**src/rtl/alu_cu_pkg.sv**
```systemverilog
// Shared opcodes, FSM state encoding and opcode-class helpers for the ALU control unit.
package alu_cu_pkg;

    localparam int OP_W   = 6;
    localparam int DATA_W = 32;
    localparam int REG_AW = 3;

    localparam logic [OP_W-1:0] OP_LDI = 6'b000001;
    localparam logic [OP_W-1:0] OP_ADD = 6'b010000;
    localparam logic [OP_W-1:0] OP_SUB = 6'b010001;
    localparam logic [OP_W-1:0] OP_EQ  = 6'b100000;
    localparam logic [OP_W-1:0] OP_NE  = 6'b100001;
    localparam logic [OP_W-1:0] OP_LE  = 6'b100010;
    localparam logic [OP_W-1:0] OP_GT  = 6'b100011;
    localparam logic [OP_W-1:0] OP_SHL = 6'b110000;
    localparam logic [OP_W-1:0] OP_SHR = 6'b110001;
    localparam logic [OP_W-1:0] OP_SRA = 6'b110010;

    typedef enum logic [1:0] {
        ST_IDLE,
        ST_EXEC,
        ST_WB
    } state_t;

    // Opcodes that are routed through the external ALU.
    function automatic logic is_alu_op(input logic [OP_W-1:0] op);
        case (op)
            OP_ADD, OP_SUB, OP_EQ, OP_NE, OP_LE, OP_GT,
            OP_SHL, OP_SHR, OP_SRA: is_alu_op = 1'b1;
            default:                is_alu_op = 1'b0;
        endcase
    endfunction

    // Only add/subtract produce a meaningful carry/borrow.
    function automatic logic is_arith_op(input logic [OP_W-1:0] op);
        is_arith_op = (op == OP_ADD) || (op == OP_SUB);
    endfunction

endpackage

```
**src/rtl/alu_cu_regfile.sv**
```systemverilog
// Register file: two asynchronous read ports, one synchronous write port, r0 fixed at zero.
module alu_cu_regfile #(
    parameter int DATA_W = 32,
    parameter int REG_AW = 3
) (
    input  logic              clk,
    input  logic              rst_n,
    input  logic [REG_AW-1:0] ra1,
    input  logic [REG_AW-1:0] ra2,
    output logic [DATA_W-1:0] rd1,
    output logic [DATA_W-1:0] rd2,
    input  logic              we,
    input  logic [REG_AW-1:0] wa,
    input  logic [DATA_W-1:0] wd
);

    localparam int NREG = 1 << REG_AW;

    logic [NREG-1:0][DATA_W-1:0] regs;

    // Write port; writes to r0 are dropped so it always stays zero.
    always_ff @(posedge clk or negedge rst_n) begin
        if (!rst_n) begin
            regs <= '0;
        end else if (we && (wa != '0)) begin
            regs[wa] <= wd;
        end
    end

    assign rd1 = (ra1 == '0) ? '0 : regs[ra1];
    assign rd2 = (ra2 == '0) ? '0 : regs[ra2];

endmodule

```
**src/rtl/alu_cu_sequencer.sv**
```systemverilog
// Three-state control unit: accept an instruction, drive the external ALU, write back and retire.
import alu_cu_pkg::*;

module alu_cu_sequencer #(
    parameter int DATA_W = 32,
    parameter int REG_AW = 3,
    parameter int OP_W   = 6
) (
    input  logic              clk,
    input  logic              rst_n,
    input  logic              instr_valid,
    output logic              instr_ready,
    input  logic [OP_W-1:0]   instr_op,
    input  logic [REG_AW-1:0] instr_rd,
    input  logic [REG_AW-1:0] instr_rs1,
    input  logic [REG_AW-1:0] instr_rs2,
    input  logic [DATA_W-1:0] instr_imm,
    output logic [DATA_W-1:0] alu_a,
    output logic [DATA_W-1:0] alu_b,
    output logic [OP_W-1:0]   alu_op,
    input  logic [DATA_W-1:0] alu_res,
    input  logic              alu_cout,
    input  logic              alu_z,
    input  logic              alu_n,
    output logic              done,
    output logic [DATA_W-1:0] result,
    output logic              flag_c,
    output logic              flag_z,
    output logic              flag_n,
    output logic              illegal
);

    state_t            state;
    logic [OP_W-1:0]   op_q;
    logic [REG_AW-1:0] rd_q;
    logic [DATA_W-1:0] imm_q;
    logic [DATA_W-1:0] res_q;
    logic              cout_q;
    logic              z_q;
    logic              n_q;

    logic [DATA_W-1:0] rs1_data;
    logic [DATA_W-1:0] rs2_data;
    logic              wb_en;
    logic [DATA_W-1:0] wb_data;

    assign instr_ready = (state == ST_IDLE);
    assign wb_en       = (state == ST_WB) && (is_alu_op(op_q) || (op_q == OP_LDI));
    assign wb_data     = (op_q == OP_LDI) ? imm_q : res_q;

    alu_cu_regfile #(
        .DATA_W (DATA_W),
        .REG_AW (REG_AW)
    ) u_rf (
        .clk   (clk),
        .rst_n (rst_n),
        .ra1   (instr_rs1),
        .ra2   (instr_rs2),
        .rd1   (rs1_data),
        .rd2   (rs2_data),
        .we    (wb_en),
        .wa    (rd_q),
        .wd    (wb_data)
    );

    // Sequencer FSM; operands are captured at accept, so rs==rd reads the old value.
    always_ff @(posedge clk or negedge rst_n) begin
        if (!rst_n) begin
            state   <= ST_IDLE;
            op_q    <= '0;
            rd_q    <= '0;
            imm_q   <= '0;
            res_q   <= '0;
            cout_q  <= 1'b0;
            z_q     <= 1'b0;
            n_q     <= 1'b0;
            alu_a   <= '0;
            alu_b   <= '0;
            alu_op  <= '0;
            done    <= 1'b0;
            illegal <= 1'b0;
            result  <= '0;
            flag_c  <= 1'b0;
            flag_z  <= 1'b0;
            flag_n  <= 1'b0;
        end else begin
            done    <= 1'b0;
            illegal <= 1'b0;
            case (state)
                ST_IDLE: begin
                    if (instr_valid) begin
                        op_q  <= instr_op;
                        rd_q  <= instr_rd;
                        imm_q <= instr_imm;
                        alu_a <= rs1_data;
                        alu_b <= rs2_data;
                        if (is_alu_op(instr_op)) alu_op <= instr_op;
                        state <= ST_EXEC;
                    end
                end
                ST_EXEC: begin
                    res_q  <= alu_res;
                    cout_q <= alu_cout;
                    z_q    <= alu_z;
                    n_q    <= alu_n;
                    state  <= ST_WB;
                end
                ST_WB: begin
                    done <= 1'b1;
                    if (is_alu_op(op_q)) begin
                        result <= res_q;
                        flag_z <= z_q;
                        flag_n <= n_q;
                        if (is_arith_op(op_q)) flag_c <= cout_q;
                    end else if (op_q == OP_LDI) begin
                        result <= imm_q;
                    end else begin
                        result  <= '0;
                        illegal <= 1'b1;
                    end
                    state <= ST_IDLE;
                end
                default: state <= ST_IDLE;
            endcase
        end
    end

endmodule
```
**config.mk**
```make
export PLATFORM = ihp-sg13g2
export DESIGN_NAME = alu_cu_sequencer
export DESIGN_NICKNAME = d
export VERILOG_FILES = /design/src/rtl/alu_cu_pkg.sv /design/src/rtl/alu_cu_regfile.sv /design/src/rtl/alu_cu_sequencer.sv
export SDC_FILE = /design/constraint.sdc
export NUM_CORES = 1
export LEC_CHECK = 0
export ABC_AREA = 1
export BUFFER_PORTS_ARGS = -buffer_cell sg13g2_buf_2
export CAP_MARGIN = 15
export CORE_MARGIN = 25
export CORE_UTILIZATION = 55
export DETAILED_ROUTE_END_ITERATION = 10
export GPL_TIMING_DRIVEN = 0
export PLACE_DENSITY = 0.85
export RECOVER_POWER = 50
export REMOVE_ABC_BUFFERS = 1
export SLEW_MARGIN = 20
export SYNTH_ARGS = -nofsm -noshare
export SYNTH_HDL_FRONTEND = slang
export SYNTH_SLANG_ARGS = --single-unit
```
**constraint.sdc**
```tcl
create_clock -name clk -period 2.35 [get_ports clk]
set_input_delay 0.3525 -clock clk [delete_from_list [all_inputs] [get_ports clk]]
set_output_delay 0.3525 -clock clk [all_outputs]
set_load 0.005 [all_outputs]
```
==> impl_results.md, run 1 <==
- Diode count: 0
- Vias in the first global route: 20.04k
- HP Class: input port to flop
- Worst vdd ir: 13720 uV
- HP Start: alu_res[7]
- Clock sinks: 409
- Worst-path clk slew: 30 ps
- First-pass GRT wire length: 157300 um
- Hold Slack: 184.0 ps
- Skew final: 10.50 ps
- Setup_tns: 0 ps
- Initial antenna violation count: 0
- HPWL after detailed placement: 80020 um
- Hold Fails Final Rpt: 0
- Metal4 wire len: 14550 um
- DR vias: 21.22k
- Metal2 Use GR: 31.70%
- Detailed-route wire length: 108200 um
- Post-synthesis register bit count: 409
- I/O pin total: 193
- RSZ-0062 raised after global routing: false
- Antenna viol nets, final: 0
- Prevailing post-synth register cell: dfrbpq_1
- CP arrival: 2540 ps
- Share of the synthesized area in the top cell type: 50.90%
- Chip Height: 317.5 um
- Insertion delay to the later sink of the worst-skew pair: 350 ps
- Synth Area per Inst: 15.51 um2
- Placed cells: 2862
- CTS root buf: buf_8
- H-Tree Depth: 3
- Mapped Cells: 2538
- Grt ovf: 0
- Final GP Congestion: 0.5145
- Die area: 100800 um2
- # fillers: 3494
- Metal2 Wirelength: 46500 um
- Ys Warns: 1
- Critical path class: input port to flop
- Metal4 usage: 2.803%
- Synth area leaders: dfrbpq_1 (51%), nand2_1 (11%), nand3_1 (5.9%)
- Min setup slack post-route: 14.55 ps
- Max-slew violation count: 0
- Area Growth Syn to Fin: 9.071%
- Cts bufs inserted: 61
- Max-Cap Viols: 0
- Initial DRC Count: 2373
- Tcrit/Tclk final: 99.38%
- DR pass1 iterations: 5
- Largest area contributor in the netlist: dfrbpq_1
- Fraction of the mapped netlist area in compound gates: 12.62%
- Wire length on Metal3: 46050 um
- Leak Pwr: 2.003 uW
- Worst Setup SP: instr_rs2[2]
- NumNets Final: 3010
- Pwr Density: 529.9 nW/um2
- Mux cell area share after synthesis: 2.120%
- # Taps: 0
- Core area: 70620 um2
- Share of cells above drive strength 1: 6.384%
- Commonest cells in the netlist: nand2_1 (587), dfrbpq_1 (409), nand3_1 (258)
- Clk buf depth: 3
- Worst-margin pin slew: 643.8 ps
- I/O Buffers: 192
- Startpoint class of the critical path: input port
- Die Span X: 317.5 um
- Final Util: 60.80%
- Largest family of logic cells by synthesized area: simple AND/OR/NAND/NOR gates
- DRC: 0
- Row Count: 70
- Dpl ws: -578.8 ps
- Cell Area, Synth: 39360 um2
- Final setup fails: 0
- CP max FO: 8
- Peak Freq: 428.2 MHz
- Initial Util: 55.74%
- Register area share after synthesis: 50.90%
- GRT Max-Usage Layer: Metal2
- Period minus WS final: 2335 ps
- CTS Hold Buffers Added: 0
- GR Util All Layers: 13.47%
- Grt Metal3 use: 20.58%
- Synth unique cells: 27
- Routed len/inst: 36.96 um
- Final Non-Filler Cells: 2929
- Most common cell in the netlist: nand2_1
- XOR/XNOR Fraction of Synth Area: 0%
- Synthesized-area fraction occupied by and/or/nand/nor cells: 23.07%
- Outcome: completed
- CTS tree: done
- Via/cell ratio: 7.243
- Pins over their fanout limit: 0
- Rel. slew slack: 74.33%
- RR Startpoint: state[0]
- Largest net degree at the start of global routing: 9
- Crit path required time: 2560 ps
- Setup crit end kind: flop
[where the power goes]
part	switching [uW]	internal, uW
combinational	2460	1330
clock	2090	3780
sequential	866	12200
[path summary, 6_finish.rpt]
kind                       slack (ps)             end  depth (start not counted)
setup reg to reg                  130       alu_b[11]                         11
max in group asynchronous         890  u_rf.regs[249]                          6
hold reg to reg                   270       alu_op[2]                          1
hold / removal                    180        res_q[7]                          3
setup / recovery                   10       alu_b[30]                         14
min in group asynchronous         690   u_rf.regs[40]                          3
[cells in the final DEF (no fill, tap or decap), drive strengths merged]
| cell type | instances |
|---|---|
| nand2 | 589 |
| nor2 | 186 |
| mux2 | 46 |
| a22oi | 46 |
| nor3 | 48 |
| nand2b | 22 |
| and2 | 1 |
| nand4 | 22 |
| o21ai | 228 |
| and3 | 7 |
| a21o | 11 |
| buf | 628 |
| a21oi | 249 |
| inv | 169 |
| nor4 | 1 |
| nand3b | 1 |
| dfrbpq | 409 |
| nor2b | 8 |
| nand3 | 258 |
[worst max-delay path: stages]
cell and delay [ps]:
buf_2 80, buf_1 200, buf_1 230, inv_2 70, buf_1 210, buf_1 210
nor2_1 90, buf_1 290, buf_2 270, inv_1 210, nor2_1 100, o21ai_1 60
and3_1 80, a22oi_1 80
[through the flow]
stage	power (uW)	area [um2]
after floorplan	14970	35840
after global placement	16650	37590
after detailed placement	16880	40270
after CTS	22700	43100
after global routing	23420	42930
final	22750	42930
[routing by layer]
layer,vias up,part of all wire [%]
Metal4,130,13
Metal2,9768,43
Metal5,-,1.1
Metal1,9478,-
Metal3,1840,43
[final cells by class]
cell class                 count  area [um2]  area share [%]
clock buffer                  66        2798           6.516
timing repair buffer         562        4273           9.952
sequential                   409       20040           46.67
clock inverter                 1       5.443         0.01268
inverter                     168       923.5           2.151
multi-input combinational   1723       14900           34.70
[what timing repair did]
action	CTS	global route
gates resized for setup	10	15
pin swaps	1	0
setup buffers	1	1
setup endpoints to repair	36	95
[flip-flops by register name, indices dropped and copies added (netlist names)]
register and cells:
alu_a 32, alu_b 32, alu_op 6, cout_q 1
done 1, flag_c 1, flag_n 1, flag_z 1
illegal 1, imm_q 32, n_q 1, op_q 6
rd_q 3, res_q 32, result 32, state 2
u_rf.regs 224, z_q 1
[kinds of logic (layout without fill, tap and decap cells)]
group | after synthesis | in the layout
AND/OR/NAND/NOR | 1143 | 1143
AO/OA/AOI/OAI | 534 | 534
flip-flops | 409 | 409
buffers and inverters | 406 | 797
multiplexers | 46 | 46
No activity file was read; power rests on OpenSTA's default activity.
==> run 2, diff against run 1 <==
SYNTH_HIERARCHICAL = 1   (was default)
==> impl_results.md, run 2 <==
- Clk buf depth: 3 (unchanged)
- Worst-margin pin slew: 375.7 ps (-268.0 ps)
- Rel. slew slack: 85.02% (+11 points)
- Metal2 Wirelength: 47120 um (+1.3%)
- Min setup slack post-route: 96.83 ps (+82.28 ps)
- Synth unique cells: 23 (-15%)
- Period minus WS final: 2253 ps (-82.28 ps)
- I/O pin total: 193 (unchanged)
- Crit path required time: 2580 ps (+20 ps)
- # fillers: 3645 (+4.3%)
- Initial Util: 55.75% (about the same)
- Worst vdd ir: 25690 uV (+87%)
- H-Tree Depth: 3 (unchanged)
- Most common cell in the netlist: nand2_1
- Multi-input logic area: 17000 um2 (+14%)
- Core area: 72530 um2 (+2.7%)
- Most frequent cells in the layout: nand2_1 (1231), buf_1 (413), dfrbpq_1 (409), o21ai_1 (291), nor2_1 (266)
- Pwr Density: 493.1 nW/um2 (-6.9%)
- CTS root buf: buf_8
- Outcome: completed
- Max-slew violation count: 0 (unchanged)
- Final instance area: 44860 um2 (+4.5%)
- Cts bufs inserted: 61 (unchanged)
- Clock sinks: 409 (unchanged)
- Prevailing post-synth register cell: dfrbpq_1
- Setup_tns: 0 ps (unchanged)
- DRC: 0 (unchanged)
- Startpoint class of the critical path: input port
- Die Span X: 321.1 um (+1.1%)
- Hold Fails Final Rpt: 0 (unchanged)
- Mapped Cells: 2787 (+9.8%)
- Pins over their fanout limit: 0 (unchanged)
- Share of the synthesized area in the top cell type: 49.56% (-1.3 points)
- NumNets Final: 3298 (+9.6%)
- Area Growth Syn to Fin: 10.95%
- Largest area contributor in the netlist: dfrbpq_1
- First-pass GRT wire length: 153000 um (-2.7%)
- Max reg flops: 224 (unchanged)
- GR Util All Layers: 12.81% (-0.67 points)
- Dpl ws: -1030 ps (-450.7 ps)
- Routed len/inst: 32.10 um (-13%)
- I/O Buffers: 192 (unchanged)
- Largest net degree at the start of global routing: 9 (unchanged)
- Initial DRC Count: 2060 (-13%)
- Leak Pwr: 2.014 uW (+0.56%)
- RSZ-0062 raised after global routing: false
- CTS tree: done
- Post-synthesis register bit count: 409 (unchanged)
- CP max FO: 8 (unchanged)
- Max-Cap Viols: 0 (unchanged)
- Grt ovf: 0 (unchanged)
- Register area share after synthesis: 49.56% (-1.3 points)
- Share of cells above drive strength 1: 7.616% (+1.2 points)
- Area after DPL: 42140 um2 (+4.6%)
- Synth Area per Inst: 14.51 um2 (-6.5%)
- Initial antenna violation count: 0 (unchanged)
- Skew final: 11.51 ps (+1.008 ps)
- CP arrival: 2480 ps (-60 ps)
- Wire length on Metal3: 45590 um (-0.99%)
- Final setup fails: 0 (unchanged)
- Top reg by flops: u_rf/regs
- Cell Area, Synth: 40430 um2 (+2.7%)
- Ys Warns: 4 (+3)
- Detailed-route wire length: 103300 um (-4.6%)
- Synth area leaders: dfrbpq_1 (50%), nand2_1 (22%), o21ai_1 (6.5%)
- Hold Slack: 174.1 ps (-9.825 ps)
- Diode count: 0 (unchanged)
- Antenna viol nets, final: 0 (unchanged)
- Tcrit/Tclk final: 95.88% (-3.5 points)
- Worst-path clk slew: 30 ps (about the same)
- Via/cell ratio: 6.540 (-9.7%)
- Setup crit end kind: flop
- # Taps: 0 (unchanged)
- Vias in the first global route: 20.23k (+0.96%)
- Metal4 wire len: 10260 um (-29%)
- Peak Freq: 443.8 MHz (+3.7%)
- Chip Height: 321.1 um (+1.1%)
- Insertion delay to the later sink of the worst-skew pair: 350 ps (about the same)
- Row Count: 71 (+1.4%)
- Critical path class: input port to flop
- Final GP Congestion: 0.5428 (+5.5%)
- HP Class: input port to flop
- DR pass1 iterations: 5 (unchanged)
- Commonest non-fill, non-tap cell in the layout: nand2_1
- Commonest cells in the netlist: nand2_1 (1232), dfrbpq_1 (409), o21ai_1 (291)
- HPWL after detailed placement: 78600 um (-1.8%)
- DR vias: 21.04k (-0.83%)
- Die area: 103100 um2 (+2.3%)
- Register Area: 20040 um2 (unchanged)
==> run 2: per-stage QoR <==
stage / utilization [%] / instances / total power (uW)
final: 61.85 / 3217 / 22120
after global routing: 61.85 / 3217 / 22850
after CTS: 62.08 / 3218 / 22140
after detailed placement: 58.10 / 3153 / 16350
after global placement: 54.57 / 2800 / 16190
after floorplan: - / 2608 / 14590
==> run 2: cells by family after synthesis <==
kind of cell           share of synthesized area [%]
buffers and inverters                          8.428
AND/OR/NAND/NOR                                30.67
multiplexers                                   4.667
flip-flops                                     49.56
AO/OA/AOI/OAI                                  6.677
==> run 2: layout make-up <==
class / count / area share [%]
flip-flops and latches: 409 / 44.66
multi-input cells: 2058 / 37.90
repair buffers: 542 / 9.387
clock buffers: 66 / 6.237
inverters: 141 / 1.804
clock inverters: 1 / 0.01213
==> run 2: repair_timing <==
item	4_1_cts	5_1_grt
setup buffers	2	0
resized for setup	46	12
hold buffers	0	0
setup endpoints to repair	262	129
pin swaps	2	0
==> run 2: power breakdown <==
group / switching, uW / internal, uW / total [uW]
sequential: 699 / 11900 / 12600
combinational: 2320 / 1400 / 3720
clock: 2060 / 3780 / 5840
total: 5070 / 17000 / 22100
==> run 2: worst paths after layout <==
kind                       depth (start not counted)  slack [ps]              to          from
hold reg to reg                                    1         280       alu_op[2]     alu_op[2]
max in group asynchronous                          6         890  u_rf/regs[240]         rst_n
setup / recovery                                  16         100       alu_a[15]  instr_rs1[2]
min in group asynchronous                          3         640  u_rf/regs[164]         rst_n
hold / removal                                     3         170       res_q[29]   alu_res[29]
setup reg to reg                                  14         130  u_rf/regs[136]       op_q[0]
==> run 2: layer usage <==
| layer | up-vias | part of all wire, % | global-route usage [%] |
|---|---|---|---|
| Metal4 | 36 | 9.9 | 1.692 |
| Metal1 | 9888 | - | - |
| Metal3 | 1295 | 44 | 20.38 |
| Metal2 | 9821 | 46 | 30.29 |
| Metal5 | - | 0.30 | 0 |
==> run 2: critical path, stage by stage <==
cell and delay (ps):
buf_2 50, buf_1 190, buf_2 200, buf_2 190
inv_8 40, buf_1 170, buf_1 220, nor2_2 80
buf_1 210, buf_4 230, buf_2 190, nand2_1 70
nand2_1 60, nand2_2 40, nand2_1 70, mux2_1 100
==> run 3, diff against run 2 <==
PLACE_DENSITY = 0.88   (was 0.85)
clock period = 2.4 ns   (was 2.35 ns; I/O delays follow)
==> impl_results.md, run 3 (synthesized netlist as in run 2, its figures left out) <==
- Startpoint class of the critical path: input port
- Insertion delay to the later sink of the worst-skew pair: 350 ps (about the same)
- Max reg flops: 224 (unchanged)
- Period minus WS final: 2340 ps
- Vias in the first global route: 19.97k (-1.3%)
- Most used cell, CP: buf_1
- Outcome: completed
- Pwr Density: 483.3 nW/um2 (-2.0%)
- Dpl ws: -769.6 ps (+259.9 ps)
- Tcrit/Tclk final: 97.50%
- Slowest cell on crit path: buf_1
- Top reg by flops: u_rf/regs
- Worst-path cell chain: buf_2, buf_1, buf_1, buf_2, inv_8, buf_1, buf_1, nor2_2, buf_1, buf_2, nand2_1, nand2_1, nand2_1, nand2_1, mux2_1
- Initial DRC Count: 1901 (-7.7%)
- Pins over their fanout limit: 0 (unchanged)
- Sw frac: 22.96% (+0.030 points)
- Flop pwr share: 56.8% (about the same)
- Setup_tns: 0 ps (unchanged)
- Worst-margin pin slew: 387.5 ps (+11.76 ps)
- Area Growth Syn to Fin: 10.88% (about the same)
- CTS root buf: buf_8
- DRC: 0 (unchanged)
- Cts bufs inserted: 61 (unchanged)
- P_int: 16690 uW (-2.1%)
- Critical path class: input port to flop
- Multi-input logic area: 16990 um2 (about the same)
- DR vias: 21.14k (+0.47%)
- Register Area: 20040 um2 (unchanged)
- Buf/Inv on CP: 9 (-1)
- CP arrival: 2570 ps (+90 ps)
- H-Tree Depth: 3 (unchanged)
- Peak Freq: 427.4 MHz
- Logic gate share of total power: 16.7% (about the same)
- Largest net degree at the start of global routing: 9 (unchanged)
- Slowest stage delay, CP: 250 ps (+20 ps)
- Largest delay share family, worst path: buffers and inverters
- CTS tree: done
- CP max FO: 8 (unchanged)
- # fillers: 3615 (-0.82%)
- Die area: 103100 um2 (unchanged)
- Switching pwr: 4974 uW (-1.9%)
- Chip Height: 321.1 um (unchanged)
- Final setup fails: 0 (unchanged)
- Diode count: 0 (unchanged)
- Via/cell ratio: 6.585 (+0.68%)
- Rel. slew slack: 84.55% (-0.47 points)
- Crit path required time: 2630 ps (+50 ps)
- Skew final: 9.411 ps (-2.097 ps)
- I/O Buffers: 192 (unchanged)
- Max-Cap Viols: 0 (unchanged)
- Routed len/inst: 31.81 um (-0.90%)
- Row Count: 71 (unchanged)
- Initial antenna violation count: 1 (+1)
- I/O pin total: 193 (unchanged)
- HPWL after detailed placement: 76890 um (-2.2%)
- Setup crit end kind: flop
- HP Class: input port to flop
- Clock sinks: 409 (unchanged)
- Worst vdd ir: 9904 uV (-61%)
- Clk pwr share: 26.5% (about the same)
- RSZ-0062 raised after global routing: false
- Leak Pwr: 2.020 uW (+0.28%)
- Clk buf depth: 3 (unchanged)
- Die Span X: 321.1 um (unchanged)
- Detailed-route wire length: 102100 um (-1.1%)
- Share of cells above drive strength 1: 7.695% (+0.079 points)
- Max-slew violation count: 0 (unchanged)
- Final GP Congestion: 0.5456 (+0.52%)
- Antenna viol nets, final: 0 (unchanged)
- # Taps: 0 (unchanged)
- Commonest non-fill, non-tap cell in the layout: nand2_1
- Most frequent cells in the layout: nand2_1 (1233), dfrbpq_1 (409), buf_1 (401), o21ai_1 (291), nor2_1 (266)
- NumNets Final: 3291 (-0.21%)
- Initial Util: 55.75% (unchanged)
- GR Util All Layers: 12.63% (-0.18 points)
- First-pass GRT wire length: 151500 um (-1.0%)
- Grt ovf: 0 (unchanged)
- CTS Hold Buffers Added: 0 (unchanged)
- DR pass1 iterations: 5 (unchanged)
- Hold Fails Final Rpt: 0 (unchanged)
- Min setup slack post-route: 60.11 ps (-36.72 ps)
- Core area: 72530 um2 (unchanged)
- Worst-path clk slew: 30 ps (about the same)
-- run 3: cell count changes in the layout (fill, tap and decap cells not counted) --
| cell | delta |
|---|---|
| buf_1 | -12 |
| buf_4 | +5 |
| nand2_1 | +2 |
| nand2_2 | -2 |
| nor3_1 | +1 |
| nor3_2 | -1 |
-- run 3: what timing repair did --
item | CTS | global route
endpoints found under the hold margin | 0 | 0
pin swaps | 1 | 1
cloned | 0 | 0
resized for setup | 39 | 22
setup buffers | 2 | 1
setup endpoints to repair | 248 | 143
-- run 3: layer usage --
| layer | part of all wire, % | wire length (um) | global-route usage [%] |
|---|---|---|---|
| Metal2 | 46 | 47440 | 30.99 |
| Metal4 | 9.8 | 10020 | 1.321 |
| Metal3 | 43 | 44340 | 19.46 |
| Metal5 | 0.31 | 314 | 0.02325 |
-- run 3: path summary, 6_finish.rpt --
kind	slack [ps]	endpoint	cells after the start	start
worst min-delay path	170	res_q[6]	3	alu_res[6]
max in group asynchronous	870	imm_q[18]	6	rst_n
min in group asynchronous	680	result[8]	3	rst_n
worst max-delay path	60	alu_b[7]	15	instr_rs2[2]
worst min register to register	280	alu_op[3]	1	alu_op[3]
worst max register to register	100	u_rf/regs[159]	16	op_q[0]
-- run 3: power groups by stage --
stage               combinational [uW]  sequential [uW]  clock (uW)
detailed placement                3640            12400           0
finish                            3620            12300        5750
global route                      4030            12400        5950
global placement                  3420            12400           0
floorplan                         2120            12200           0
CTS                               3690            12300        5710
-- run 3: worst min-delay path: stages --
cell	delay (ps)
buf_2	60
nand2_1	40
o21ai_1	40
-- run 3: through the flow --
stage / instances / util, % / total power [uW] / hold slack [ps] / instance area [um2]
3_3_place_gp: 2800 / 54.57 / 15840 / 268.5 / 39580
4_1_cts: 3210 / 61.99 / 21690 / 136.8 / 44960
3_5_place_dp: 3142 / 57.99 / 15990 / 269.6 / 42060
5_1_grt: 3210 / 61.81 / 22400 / 134.3 / 44830
2_1_floorplan: 2608 / - / 14290 / 267.9 / 37830
6_report: 3210 / 61.81 / 21670 / 174.6 / 44830
-- run 3: area by class of cell --
| cell class | count | area share (%) |
|---|---|---|
| sequential | 409 | 44.69 |
| multi-input combinational | 2058 | 37.89 |
| timing repair buffer | 535 | 9.361 |
| clock buffer | 66 | 6.241 |
| inverter | 141 | 1.805 |
| clock inverter | 1 | 0.01214 |
